[src/rtl/a2d_arbiter.sv]
// a2d_arbiter: round-robin arbiter sharing one A2D_intf converter among NREQ requesters.
// Each granted requester gets one conversion on its channel. The 12-bit result and a
// one-cycle done pulse are returned to that requester.
// Optional feature macro: A2D_ARB_TIMEOUT_EN. It aborts a WAIT that lasts TIMEOUT_CYC cycles.
// Ports:
//   clk, rst_n         clock, asynchronous active-low reset
//   req[NREQ]          level request per requester, held until its done pulse
//   req_chnnl[3*NREQ]  requester i channel in bits [3i+2:3i]
//   gnt[NREQ]          one-hot grant, START through DONE
//   done[NREQ]         one-cycle completion pulse to the granted requester
//   rd_data[12]        last captured conversion result
//   err                timeout abort flag, pulses with done (tied 0 without the macro)
//   busy               arbiter not idle
//   strt_cnv, chnnl    start pulse and channel toward A2D_intf
//   cnv_cmplt, res     completion and result from A2D_intf
module a2d_arbiter #(
  parameter int unsigned NREQ        = 4,
  parameter int unsigned TIMEOUT_CYC = 4095
) (
  input  logic                  clk,
  input  logic                  rst_n,
  input  logic [NREQ-1:0]       req,
  input  logic [3*NREQ-1:0]     req_chnnl,
  output logic [NREQ-1:0]       gnt,
  output logic [NREQ-1:0]       done,
  output logic [11:0]           rd_data,
  output logic                  err,
  output logic                  busy,
  output logic                  strt_cnv,
  output logic [2:0]            chnnl,
  input  logic                  cnv_cmplt,
  input  logic [11:0]           res
);

  localparam int unsigned IW  = (NREQ > 1) ? $clog2(NREQ) : 1;
  localparam int unsigned CHW = 3;
  localparam int unsigned DW  = 12;

  localparam logic [1:0] IDLE  = 2'd0;
  localparam logic [1:0] START = 2'd1;
  localparam logic [1:0] WAIT  = 2'd2;
  localparam logic [1:0] DONE  = 2'd3;

  logic [1:0]      state, state_nxt;
  logic [IW-1:0]   last, last_nxt;
  logic [IW-1:0]   win_q, win_nxt;
  logic [NREQ-1:0] gnt_nxt, done_nxt;
  logic [DW-1:0]   rd_nxt;
  logic [CHW-1:0]  chnnl_nxt;
  logic            err_nxt, busy_nxt, strt_nxt;

  logic [CHW-1:0]  ch_arr [NREQ];
  logic            found_c;
  logic [IW-1:0]   pick_c;
  int unsigned     scan_idx;

`ifdef A2D_ARB_TIMEOUT_EN
  localparam int unsigned CW = 12;
  logic [CW-1:0]   cnt, cnt_nxt;
  logic            tmo, tmo_nxt;
`else
  logic            unused_tmo;
  assign unused_tmo = ^32'(TIMEOUT_CYC);
`endif

  // Split the packed channel bus into one entry per requester
  always_comb begin
    for (int unsigned i = 0; i < NREQ; i++) begin
      ch_arr[i] = req_chnnl[CHW*i +: CHW];
    end
  end

  // Round-robin scan starting just after the last served requester
  always_comb begin
    found_c  = 1'b0;
    pick_c   = '0;
    scan_idx = 0;
    for (int unsigned k = 1; k <= NREQ; k++) begin
      scan_idx = 32'(last) + k;
      if (scan_idx >= NREQ) scan_idx = scan_idx - NREQ;
      if (!found_c && req[IW'(scan_idx)]) begin
        found_c = 1'b1;
        pick_c  = IW'(scan_idx);
      end
    end
  end

  // Next-state and next-output logic; every output is registered one cycle behind its state
  always_comb begin
    state_nxt = state;
    last_nxt  = last;
    win_nxt   = win_q;
    gnt_nxt   = gnt;
    chnnl_nxt = chnnl;
    rd_nxt    = rd_data;
    strt_nxt  = 1'b0;
    done_nxt  = '0;
    err_nxt   = 1'b0;
`ifdef A2D_ARB_TIMEOUT_EN
    cnt_nxt   = cnt;
    tmo_nxt   = tmo;
`endif
    case (state)
      IDLE: begin
        if (found_c) begin
          win_nxt   = pick_c;
          gnt_nxt   = NREQ'(1) << pick_c;
          chnnl_nxt = ch_arr[pick_c];
          state_nxt = START;
        end
      end
      START: begin
        strt_nxt  = 1'b1;
        state_nxt = WAIT;
`ifdef A2D_ARB_TIMEOUT_EN
        cnt_nxt   = '0;
        tmo_nxt   = 1'b0;
`endif
      end
      WAIT: begin
        if (cnv_cmplt) begin
          rd_nxt    = res;
          state_nxt = DONE;
        end
`ifdef A2D_ARB_TIMEOUT_EN
        // A completion on the terminal cycle takes priority over the abort
        else if (cnt == CW'(TIMEOUT_CYC - 1)) begin
          tmo_nxt   = 1'b1;
          state_nxt = DONE;
        end else begin
          cnt_nxt   = cnt + CW'(1);
        end
`endif
      end
      DONE: begin
        done_nxt  = gnt;
        gnt_nxt   = '0;
        last_nxt  = win_q;
        state_nxt = IDLE;
`ifdef A2D_ARB_TIMEOUT_EN
        err_nxt   = tmo;
`endif
      end
      default: state_nxt = IDLE;
    endcase
    busy_nxt = (state_nxt != IDLE);
  end

  // State and output registers
  always_ff @(posedge clk or negedge rst_n) begin
    if (!rst_n) begin
      state    <= IDLE;
      last     <= IW'(NREQ - 1);
      win_q    <= '0;
      gnt      <= '0;
      done     <= '0;
      rd_data  <= '0;
      err      <= 1'b0;
      busy     <= 1'b0;
      strt_cnv <= 1'b0;
      chnnl    <= '0;
`ifdef A2D_ARB_TIMEOUT_EN
      cnt      <= '0;
      tmo      <= 1'b0;
`endif
    end else begin
      state    <= state_nxt;
      last     <= last_nxt;
      win_q    <= win_nxt;
      gnt      <= gnt_nxt;
      done     <= done_nxt;
      rd_data  <= rd_nxt;
      err      <= err_nxt;
      busy     <= busy_nxt;
      strt_cnv <= strt_nxt;
      chnnl    <= chnnl_nxt;
`ifdef A2D_ARB_TIMEOUT_EN
      cnt      <= cnt_nxt;
      tmo      <= tmo_nxt;
`endif
    end
  end

endmodule

[config.mk]
export PLATFORM = asap7
export DESIGN_NAME = a2d_arbiter
export DESIGN_NICKNAME = d
export VERILOG_FILES = /design/src/rtl/a2d_arbiter.sv
export SDC_FILE = /design/constraint.sdc
export NUM_CORES = 1
export LEC_CHECK = 0
export BUFFER_PORTS_ARGS = -buffer_cell BUFx3_ASAP7_75t_R
export CAP_MARGIN = 20
export CORE_MARGIN = 1
export CORE_UTILIZATION = 25
export CORNER = BC
export DETAILED_ROUTE_END_ITERATION = 12
export PLACE_DENSITY = 0.51
export SLEW_MARGIN = 15
export SYNTH_ARGS = -nofsm -noshare
export SYNTH_HDL_FRONTEND = slang
export SYNTH_SLANG_ARGS = --single-unit
[constraint.sdc]
# times in ps, capacitances in fF
create_clock -name clk -period 260 [get_ports clk]
set_input_delay 52 -clock clk [delete_from_list [all_inputs] [get_ports clk]]
set_output_delay 52 -clock clk [all_outputs]
set_load 0.5 [all_outputs]
Word-level counts from Yosys, hierarchy flattened
Index checks and enable logic that the tools add are counted.
- bits in registers: 31
- word-level logic and storage cells: 74
- output and inout bits: 26
- bitwise operators: 1
- mux-type cells: 30
- reductions and logical operators: 12
- order comparisons: 9
- eq/ne operators: 4
- shift operators: 1
- add/subtract/negate cells: 8
- operator list (cell ; count):
    2-bit 2-to-1 mux ; 10
    3-bit >= comparator, second input constant ; 4
    2-bit by 3-bit < comparator with 1-bit output, second input constant ; 4
    1-bit 2-to-1 mux ; 9
    1-bit binary-select mux with 2-bit select ; 4
    4-bit 2-to-1 mux ; 2
    2-bit one-hot mux with 4 select lines ; 1
    4-bit one-hot mux with 2 select lines ; 1
    2-bit by 1-bit subtractor with 2-bit output, second input constant ; 4
    2-bit by 2-bit adder with 3-bit output, second input constant ; 2
    3-bit binary-select mux with 2-bit select ; 1
    3-bit 2-to-1 mux ; 2
    2-bit AND reduction ; 3
    2-bit by 3-bit adder with 4-bit output, second input constant ; 1
    2-bit equality test, second input constant ; 2
    4-bit by 3-bit >= comparator with 1-bit output, second input constant ; 1
    2-bit nonzero test ; 2
    1-bit by 2-bit << shifter with 4-bit output, first input constant ; 1
    2-bit by 1-bit adder with 3-bit output, second input constant ; 1
    1-bit logical AND ; 3
    1-bit logical NOT ; 3
    2-bit NOT with 3-bit output ; 1
    2-bit by 1-bit equality test with 1-bit output, second input constant ; 1
    2-bit logical NOT ; 1
    2-bit inequality test, second input constant ; 1

Logic depth before layout (Yosys ltp)
Gate-level depths: netlist of run 1.
- depth in word-level cells: 19
- depth in mapped cells: 7
- mapped depth without buffers: 5

Worst setup path after synthesis of run 1
No wires, ideal clock.
- kind: input to register
- from: input port req[3]
- to: register chnnl[2]
- required time: 254.0 ps
- slack: 68.2 ps
- stages on the path: 6
- arrival time: 185.8 ps
- path through: BUFx3 > OR4x1 > AND3x1 > BUFx3 > OA211x2 > OR4x1
- word-level cells in the longest chain between the ends: 16
- elaborated cells between the ends (all ways): 27
- those cells by class: mux (19); bitwise (1); reduce/logical (7)
- ends and longest elaborated chain (what ; line ; text):
    start, declared ; 22 ; input logic [NREQ-1:0] req,
    1-bit binary-select mux with 2-bit select ; 81 ; if (!found_c && req[IW'(scan_idx)]) begin
    1-bit 2-to-1 mux (not written as such) ; 81 ;
    1-bit 2-to-1 mux ; 81 ;
    1-bit logical NOT ; 81 ;
    1-bit logical AND ; 81 ;
    1-bit 2-to-1 mux ; 81 ;
    1-bit logical NOT ; 81 ;
    1-bit logical AND ; 81 ;
    1-bit 2-to-1 mux ; 81 ;
    1-bit logical NOT ; 81 ;
    1-bit logical AND ; 81 ;
    2-bit 2-to-1 mux ; 81 ;
    2-bit NOT with 3-bit output (not written as such) ; 108 ; chnnl_nxt = ch_arr[pick_c];
    3-bit binary-select mux with 2-bit select ; 108 ;
    3-bit 2-to-1 mux (not written as such) (2 in series) ; 108 ;
    end signal, assigned ; 176 ; chnnl <= chnnl_nxt;
    end, declared ; 30 ; output logic [2:0] chnnl,
Several ways; a longest one is shown, not always the timed one. The select of a mux whose other input is x is not followed.
A chain may end at the register's enable or synchronous reset.

Final worst setup path of run 1
- from: register last[1]
- to: register chnnl[0]
- word-level cells in the longest chain between the ends: 19
- elaborated cells between the ends (all ways): 43
- those cells by class: add/sub (8); order compare (4); mux (23); bitwise (1); reduce/logical (7)
- ends and longest elaborated chain (what ; line ; text):
    start, declared ; 45 ; logic [IW-1:0] last, last_nxt;
    start signal, assigned ; 153 ; last <= IW'(NREQ - 1);
    start signal, assigned ; 168 ; last <= last_nxt;
    2-bit by 1-bit adder with 3-bit output ; 79 ; scan_idx = 32'(last) + k;
    3-bit >= comparator or 2-bit by 1-bit subtractor with 2-bit output (tied branches) ; 80 ; if (scan_idx >= NREQ) scan_idx = scan_idx - NREQ;
    2-bit 2-to-1 mux ; 80 ;
    1-bit binary-select mux with 2-bit select ; 81 ;
    1-bit 2-to-1 mux (not written as such) ; 81 ;
    1-bit 2-to-1 mux ; 81 ;
    1-bit logical NOT ; 81 ;
    1-bit logical AND ; 81 ;
    [2 not listed] ; - ;
    1-bit logical AND ; 81 ;
    1-bit 2-to-1 mux ; 81 ;
    1-bit logical NOT ; 81 ;
    1-bit logical AND ; 81 ;
    2-bit 2-to-1 mux ; 81 ;
    2-bit NOT with 3-bit output (not written as such) ; 108 ;
    3-bit binary-select mux with 2-bit select ; 108 ;
    3-bit 2-to-1 mux (not written as such) (2 in series) ; 108 ;
Several ways; a longest one is shown, not always the timed one. The select of a mux whose other input is x is not followed.

==> metrics.cfg, run 1 <==
[power_and_ir_drop]
power_leakage_nw = 15.6
power.density_nw_per_um2 = 27300
peakVddDrop_mv = 7.34

[cts]
cts_buffers = 5
cts_setup_buffers = 0
cts-root-buf = BUFx2
path_clk_slew_ps = 22
cts_resized = 0
cts.path.max_buffers = 2
insertion_delay_ps = 37
postCtsHoldBufs = 0
cts.sinks = 31
cts_tree = done
cts_max_level = 2

[floorplan]
fp.dieH_um = 12.0
dieArea_um2 = 144
num_io_pins = 57
row_count = 36
die_x_um = 12.0
coreArea_um2 = 96.6
start_util_pct = 25.9

[timing]
worst_pin_slew_ps = 71.7
tns_ps = 0
rsz0062_at_grt = no
skew_ps = 3.65
relSlewSlack_pct = 77.6
hold_slack_ps = 21.1
fin_crit_ps = 218
fmax_ghz = 4.58
drv_slew = 0
fin_crit_sh_pct = 83.9
setup_viol = 0
finalHoldViolCount = 0

[route]
remaining_drc_errors = 0
wirelength_um = 503
viasPerCell = 5.32
drtPass1Iterations = 3
wl_per_cell_um = 1.52
vias = 1761
drt_iter0_markers = 15
drt.antenna.violating_nets = 0

[setup_path]
worstSetupStartpointType = flip-flop
required_ps = 292
arrival_ps = 250
crit_fanout = 9
criticalPathCategory = flip-flop to flip-flop
end_kind = flip-flop

[final_layout]
drive_gt1_share_pct = 42.5
nNetsFinal = 289
n_antenna_cell = 0
area_growth_pct = 32.0
fin_area_um2 = 33.0

[flow_run]
max-cap-violations = 0

[grt]
grt_pass1_vias = 1633
grt.busiest_layer = M2
grt_overflow = 0
track_usage_pct = 4.32
grt_max_degree = 32
use_m4_pct = 2.39
use_m2_pct = 10.7
grt_pass1_wl_um = 805
gr-usage-m3_pct = 7.16

[yosys]
yosysMostFrequentCell = INVx1
yosysSeqAreaShare_pct = 47.1
ys_warn_count = 1
synth_flop_cell = DFFASRHQNx1
ys_ff_latch = 31
synth.area.top_cells = DFFASRHQNx1 (47%), AND2x2 (7.4%), INVx1 (6.7%)
async_flop_share_pct = 100
syn_inst = 177
avgSynthCellArea_um2 = 0.141
syn_area_um2 = 25.0
synth_commonest_cells = INVx1 (38), DFFASRHQNx1 (31), AND2x2 (21), AO21x1 (11)
synth_top_area_share_pct = 47.1
synth_area_leader_cell = DFFASRHQNx1
ys_types = 29

[hold_path]
hp-class = input pin to asynchronous set/reset pin

[placement]
dp_hpwl_um = 401
postPlaceCellArea_um2 = 32.2
numPortBuffers = 55
gp_congestion = 0.524

[outcome]
status = finished clean

final timing paths:
path	start	to	slack (ps)	cells after the start
worst max-delay path	last[1]	chnnl[0]	42	5
worst min-delay path	rst_n	rd_data[10]	21	1
worst min register to register	gnt[3]	done[3]	38	1
min in group clk	res[5]	rd_data[5]	37	3
worst max register to register	last[1]	chnnl[0]	42	5
max in group asynchronous	rst_n	last[0]	201	1
state kept, by name (all words and copies together) (netlist names):
register,flops
gnt,4
last,2
done,4
busy,1
rd_data,12
strt_cnv,1
win_q,2
chnnl,3
state,2
cells in the final DEF, fill, tap and decap left out, drive strengths merged:
cell type and n:
DFFASRHQN 31, OR3 2, NOR2 5, INV 38, AO21 11, AOI211 1
TIELO 1, OR4 4, BUF 64, NAND2 5, OR2 5, AND3 3
AO221 1, AND4 6, XOR2 1, NAND3 1, AND2 22, OA211 4
AO31 3, OA21 7, TIEHI 31, AO222 3, AOI221 4, AO211 1
AO22 1, AO32 4
power by group:
| part | switching, mW | total, mW | leakage (nW) | internal [mW] |
|---|---|---|---|---|
| clock | 0.0595 | 0.121 | 0.533 | 0.0614 |
| sequential | 0.0515 | 0.332 | 3.50 | 0.281 |
| combinational | 0.201 | 0.447 | 11.6 | 0.246 |
worst max-delay path, cell delays in order (launching register included):
cell	delay, ps
DFFASRHQNx1	71
AND2x4	27
AO21x1	31
AO222x2	37
OA211x2	22
OR4x1	24
cells by family after synthesis:
| logic type | count (synthesis) | synth area share, % |
|---|---|---|
| AND/OR/NAND/NOR | 53 | 19.7 |
| buffers and inverters | 50 | 10.9 |
| AO/OA/AOI/OAI | 40 | 21.4 |
| flip-flops | 31 | 47.1 |
| other | 2 | 0.350 |
| XOR/XNOR | 1 | 0.642 |
stage by stage:
step	util (%)	setup WS [ps]	power, mW	instances
final	34.1	41.8	0.900	331
after global routing	34.1	37.4	0.938	331
after CTS	34.1	42.3	0.908	331
after detailed placement	33.4	46.0	0.789	323
after global placement	33.4	48.0	0.787	323
after floorplan	-	68.2	0.674	207
per-layer routing:
metal / wire length (um) / vias to the layer above
M7: 0 / -
M6: 0 / 0
M5: 15 / 0
M4: 52 / 22
M3: 207 / 88
M2: 228 / 940
M1: - / 711
cell type report:
cell class,instances,area (um^2)
Multi-Input combinational cell,94,10.4
Clock buffer,8,0.744
Tie cell,32,1.40
Fill cell,490,63.6
Timing Repair Buffer,56,4.90
Tap cell,72,2.10
Sequential cell,31,11.8
Inverter,38,1.66
No activity file was read; power rests on OpenSTA's default activity.
==> inputs of run 2 (changes only) <==
- clock period: 260 -> 220 ps (I/O delays scaled with it)
==> run 2 against run 1 <==
Global-route usage is essentially flat. Setup slack lost 26 ps. Combinational power grew 21%. Sequential share of layout area shrank 0.23 points. Power grew 19%. Largest cell class unchanged. Highest routed layer unchanged.
==> metrics.cfg, run 2 (synthesized netlist as in run 1, its figures left out) <==
[final_layout]
final_common_cell = BUFx3  ; unchanged
final_cell_mix = BUFx3 (58), INVx1 (38), DFFASRHQNx1 (31), TIEHIx1 (31), AND2x2 (21)  ; was BUFx3 (56), INVx1 (38), DFFASRHQNx1 (31), TIEHIx1 (31), AND2x2 (21)
n_antenna_cell = 0  ; unchanged
fillerInstances = 480  ; was 490
drive_gt1_share_pct = 42.9  ; was 42.5%
largest_register = rd_data  ; unchanged
reg_top3 = rd_data: 12 flops, done: 4 flops, gnt: 4 flops  ; unchanged
area_growth_pct = 32.9  ; was 32.0%
nNetsFinal = 291  ; was 289
largest_reg_flops = 12  ; unchanged

[grt]
track_usage_pct = 4.28  ; was 4.32%
grt_pass1_vias = 1607  ; was 1,633
grt_pass1_wl_um = 803  ; was 805 um
grt_max_degree = 32  ; unchanged
grt_overflow = 0  ; unchanged

[setup_path]
crit_chain = AND2x4 -> AO21x1 -> AO222x2 -> OA211x2 -> OR4x1  ; unchanged
slowest_stage = DFFASRHQNx1  ; unchanged
slowest_delay_ps = 61  ; was 71 ps
crit_fanout = 8  ; was 9
crit_family = compound AO/OA/AOI/OAI gates  ; unchanged
cp_num_buf_inv = 0  ; unchanged
arrival_ps = 237  ; was 250 ps
end_kind = flip-flop  ; unchanged
worstSetupStartpointType = flip-flop  ; unchanged
criticalPathCategory = flip-flop to flip-flop  ; unchanged
required_ps = 252  ; was 292 ps

[route]
viasPerCell = 5.42  ; was 5.32
remaining_drc_errors = 0  ; unchanged
wl_per_cell_um = 1.50  ; was 1.52 um
drtPass1Iterations = 2  ; was 3
wirelength_um = 501  ; was 503 um
drt.antenna.violating_nets = 0  ; unchanged
vias = 1805  ; was 1,761
drt_iter0_markers = 39  ; was 15

[floorplan]
dieArea_um2 = 144  ; unchanged
fp.dieH_um = 12.0  ; unchanged
num_io_pins = 57  ; unchanged
die_x_um = 12.0  ; unchanged
start_util_pct = 25.9  ; unchanged
coreArea_um2 = 96.6  ; unchanged
row_count = 36  ; unchanged

[power_and_ir_drop]
power.density_nw_per_um2 = 32300  ; was 27,300 nW/um^2
peakVddDrop_mv = 5.85  ; was 7.34 mV
power_leakage_nw = 15.8  ; was 15.6 nW

[hold_path]
hp-class = input pin to asynchronous set/reset pin  ; unchanged

[cts]
cts-root-buf = BUFx2  ; unchanged
cts_setup_buffers = 0  ; unchanged
path_clk_slew_ps = 21  ; was 22 ps
insertion_delay_ps = 36  ; was 37 ps
cts_buffers = 5  ; unchanged
cts.path.max_buffers = 2  ; unchanged
cts_tree = done  ; unchanged
cts.sinks = 31  ; unchanged
postCtsHoldBufs = 0  ; unchanged
cts_max_level = 2  ; unchanged
cts_resized = 0  ; unchanged

[timing]
finalHoldViolCount = 0  ; unchanged
rsz0062_at_grt = no  ; unchanged
skew_ps = 2.70  ; was 3.65 ps
setup_viol = 0  ; unchanged
fin_crit_ps = 204  ; was 218 ps
tns_ps = 0  ; unchanged
fin_crit_sh_pct = 92.9  ; was 83.9%
fmax_ghz = 4.89  ; was 4.58 GHz
hold_slack_ps = 13.2  ; was 21.1 ps
drv_slew = 0  ; unchanged
relSlewSlack_pct = 76.6  ; was 77.6%
worst_pin_slew_ps = 74.9  ; was 71.7 ps

[placement]
numPortBuffers = 55  ; unchanged
dp_hpwl_um = 397  ; was 401 um
gp_congestion = 0.513  ; was 0.524

[outcome]
status = finished clean  ; unchanged

[flow_run]
max-cap-violations = 0  ; unchanged

## run 2: cell count changes in the layout (fill, tap and decap cells not counted), sizes merged
cell / delta
BUF: +2
## run 2: per-layer routing
metal	wire, um	GRT usage, %	up-vias
M7	0	0	-
M6	0	0	0
M5	14	1.18	0
M4	47	2.25	22
M3	205	7.06	92
M2	234	10.7	976
M1	-	-	715
## run 2: worst paths after layout
kind	start	endpoint	slack, ps	cells after the start
worst max-delay path	last[1]	chnnl[0]	16	5
worst min-delay path	rst_n	rd_data[10]	13	1
worst max register to register	last[1]	chnnl[0]	16	5
worst min register to register	gnt[2]	done[2]	38	1
max in group asynchronous	rst_n	last[1]	167	1
min in group clk	res[1]	rd_data[1]	29	3
## run 2: layout make-up
cell class | instances | area, um^2 | share of cell area [%]
tap | 72 | 2.10 | 6.33
inverter | 38 | 1.66 | 5.01
sequential | 31 | 11.8 | 35.4
multi-input combinational | 94 | 10.4 | 31.4
clock buffer | 8 | 0.787 | 2.37
tie | 32 | 1.40 | 4.22
timing repair buffer | 58 | 5.07 | 15.3
## run 2: stage by stage
step	util [%]	setup WS, ps	power, mW	cells	area (um^2)
after global routing	34.4	11.8	1.12	333	33.2
after CTS	34.4	15.9	1.08	333	33.2
final	34.4	15.6	1.07	333	33.2
after global placement	33.5	20.5	0.937	325	32.4
after floorplan	-	36.2	0.797	207	26.3
after detailed placement	33.5	19.8	0.939	325	32.4
## run 2: power by group
group | switching [mW] | internal (mW)
sequential | 0.0551 | 0.332
combinational | 0.244 | 0.295
clock | 0.0691 | 0.0769
==> inputs of run 3 (changes only) <==
- ABC_CLOCK_PERIOD_IN_PS: unset -> 220
- CORE_MARGIN: 1 -> 3
==> run 3 against run 2 <==
Die area increased by 78%. Sequential power barely moved. Cell area is essentially flat. Via count up 1.4%. Non-clock buffer count unchanged. Sequential share of layout area is essentially flat. Routed wire length grew 27%. Cell count is 0.30% lower. Highest routed layer unchanged. Largest cell class unchanged. Worst hold slack worse by 0.62 ps. Core utilization hardly changed. Power is 0.97% higher. Global-route usage decreased by 1.3 points.
==> metrics.cfg, run 3 (synthesized netlist as in run 1, its figures left out) <==
[outcome]
status = finished clean  ; unchanged

[grt]
grt_pass1_wl_um = 962  ; was 803 um
grt_max_degree = 32  ; unchanged
grt_pass1_vias = 1649  ; was 1,607
grt_overflow = 0  ; unchanged
track_usage_pct = 2.97  ; was 4.28%

[setup_path]
end_kind = flip-flop  ; unchanged
worstSetupStartpointType = flip-flop  ; unchanged
slowest_delay_ps = 58  ; was 61 ps
r2r_cells = 5  ; unchanged
criticalPathCategory = flip-flop to flip-flop  ; unchanged
crit_chain = AND2x4 -> AO21x1 -> AO222x2 -> OA211x2 -> OR4x1  ; unchanged
cp_num_buf_inv = 0  ; unchanged
arrival_ps = 231  ; was 237 ps
required_ps = 252  ; about the same
slowest_stage = DFFASRHQNx1  ; unchanged
crit_fanout = 8  ; unchanged
cp_num_cells = 5  ; unchanged
crit_family = compound AO/OA/AOI/OAI gates  ; unchanged

[timing]
rsz0062_at_grt = no  ; unchanged
tns_ps = 0  ; unchanged
skew_ps = 2.56  ; was 2.70 ps
fmax_ghz = 5.02  ; was 4.89 GHz
hold_slack_ps = 12.6  ; was 13.2 ps
fin_crit_sh_pct = 90.6  ; was 92.9%
fin_crit_ps = 199  ; was 204 ps
setup_viol = 0  ; unchanged
worst_pin_slew_ps = 75.6  ; was 74.9 ps
relSlewSlack_pct = 76.4  ; was 76.6%
drv_slew = 0  ; unchanged
finalHoldViolCount = 0  ; unchanged

[floorplan]
fp.dieH_um = 16.0  ; was 12.0 um
num_io_pins = 57  ; unchanged
die_x_um = 16.0  ; was 12.0 um
dieArea_um2 = 256  ; was 144 um^2
start_util_pct = 25.9  ; unchanged
row_count = 36  ; unchanged
coreArea_um2 = 96.6  ; unchanged

[route]
drt_iter0_markers = 68  ; was 39
vias = 1831  ; was 1,805
wl_per_cell_um = 1.91  ; was 1.50 um
drt.antenna.violating_nets = 0  ; unchanged
wirelength_um = 635  ; was 501 um
drtPass1Iterations = 3  ; was 2
remaining_drc_errors = 0  ; unchanged
viasPerCell = 5.52  ; was 5.42

[cts]
cts-root-buf = BUFx2  ; unchanged
cts.sinks = 31  ; unchanged
cts_tree = done  ; unchanged
cts_setup_buffers = 0  ; unchanged
cts_resized = 0  ; unchanged
cts_buffers = 5  ; unchanged
cts_max_level = 2  ; unchanged
cts.path.max_buffers = 2  ; unchanged
path_clk_slew_ps = 21  ; about the same
insertion_delay_ps = 36  ; about the same
postCtsHoldBufs = 0  ; unchanged

[placement]
gp_congestion = 0.515  ; was 0.513
dp_hpwl_um = 517  ; was 397 um
numPortBuffers = 55  ; unchanged
postPlaceCellArea_um2 = 32.4  ; unchanged

[power_and_ir_drop]
peakVddDrop_mv = 7.18  ; was 5.85 mV
power.density_nw_per_um2 = 32600  ; was 32,300 nW/um^2
power.total_mw = 1.08  ; was 1.07 mW
power_leakage_nw = 15.8  ; about the same

[final_layout]
nNetsFinal = 291  ; unchanged
final_common_cell = BUFx3  ; unchanged
fillerInstances = 484  ; was 480
largest_register = rd_data  ; unchanged
drive_gt1_share_pct = 42.7  ; was 42.9%
fin_area_um2 = 33.2  ; about the same
largest_reg_flops = 12  ; unchanged
n_antenna_cell = 0  ; unchanged
area_growth_pct = 32.8  ; was 32.9%
reg_top3 = rd_data: 12 flops, done: 4 flops, gnt: 4 flops  ; unchanged
fin_util_pct = 34.3  ; was 34.4%
final_cell_mix = BUFx3 (58), INVx1 (38), DFFASRHQNx1 (31), TIEHIx1 (31), AND2x2 (21)  ; unchanged

[hold_path]
hp-class = input pin to asynchronous set/reset pin  ; unchanged

[flow_run]
max-cap-violations = 0  ; unchanged

[run 3: cell types whose count changed in the layout (fill, tap and decap cells not counted)]
| cell | delta |
|---|---|
| BUFx12 | +1 |
| BUFx2 | -1 |
| BUFx8 | -1 |
[run 3: per-stage QoR]
step                setup WS (ps)  instances
floorplan                    36.2        207
global placement             23.5        325
detailed placement           23.6        325
CTS                          21.3        332
global route                 16.1        332
finish                       20.7        332
[run 3: layout make-up]
cell class | instances | area, um^2 | share of cell area [%]
flip-flops and latches | 31 | 11.8 | 35.4
multi-input cells | 94 | 10.4 | 31.4
repair buffers | 58 | 5.07 | 15.3
well taps | 72 | 2.10 | 6.33
inverters | 38 | 1.66 | 5.01
tie cells | 32 | 1.40 | 4.22
clock buffers | 7 | 0.773 | 2.33
[run 3: where the power goes]
group | switching (mW) | leakage (nW) | total, mW | internal, mW
Sequential | 0.0540 | 3.50 | 0.386 | 0.332
Combinational | 0.249 | 11.7 | 0.544 | 0.295
Clock | 0.0706 | 0.598 | 0.152 | 0.0815
[run 3: metal layers]
metal  vias to the layer above  wire, um  track usage [%]
M1                         714         -                -
M2                        1001       262             6.52
M3                          93       241             4.49
M4                          23       110             3.05
M5                           0        20            0.731
M6                           0         0                0
M7                           -         0                0
[run 3: final timing paths]
path,slack (ps),start,to
setup / recovery,21,last[1],chnnl[1]
hold / removal,13,rst_n,rd_data[1]
setup reg to reg,21,last[1],chnnl[1]
hold reg to reg,37,gnt[2],done[2]
max in group asynchronous,166,rst_n,last[1]
min in group clk,29,res[2],rd_data[2]
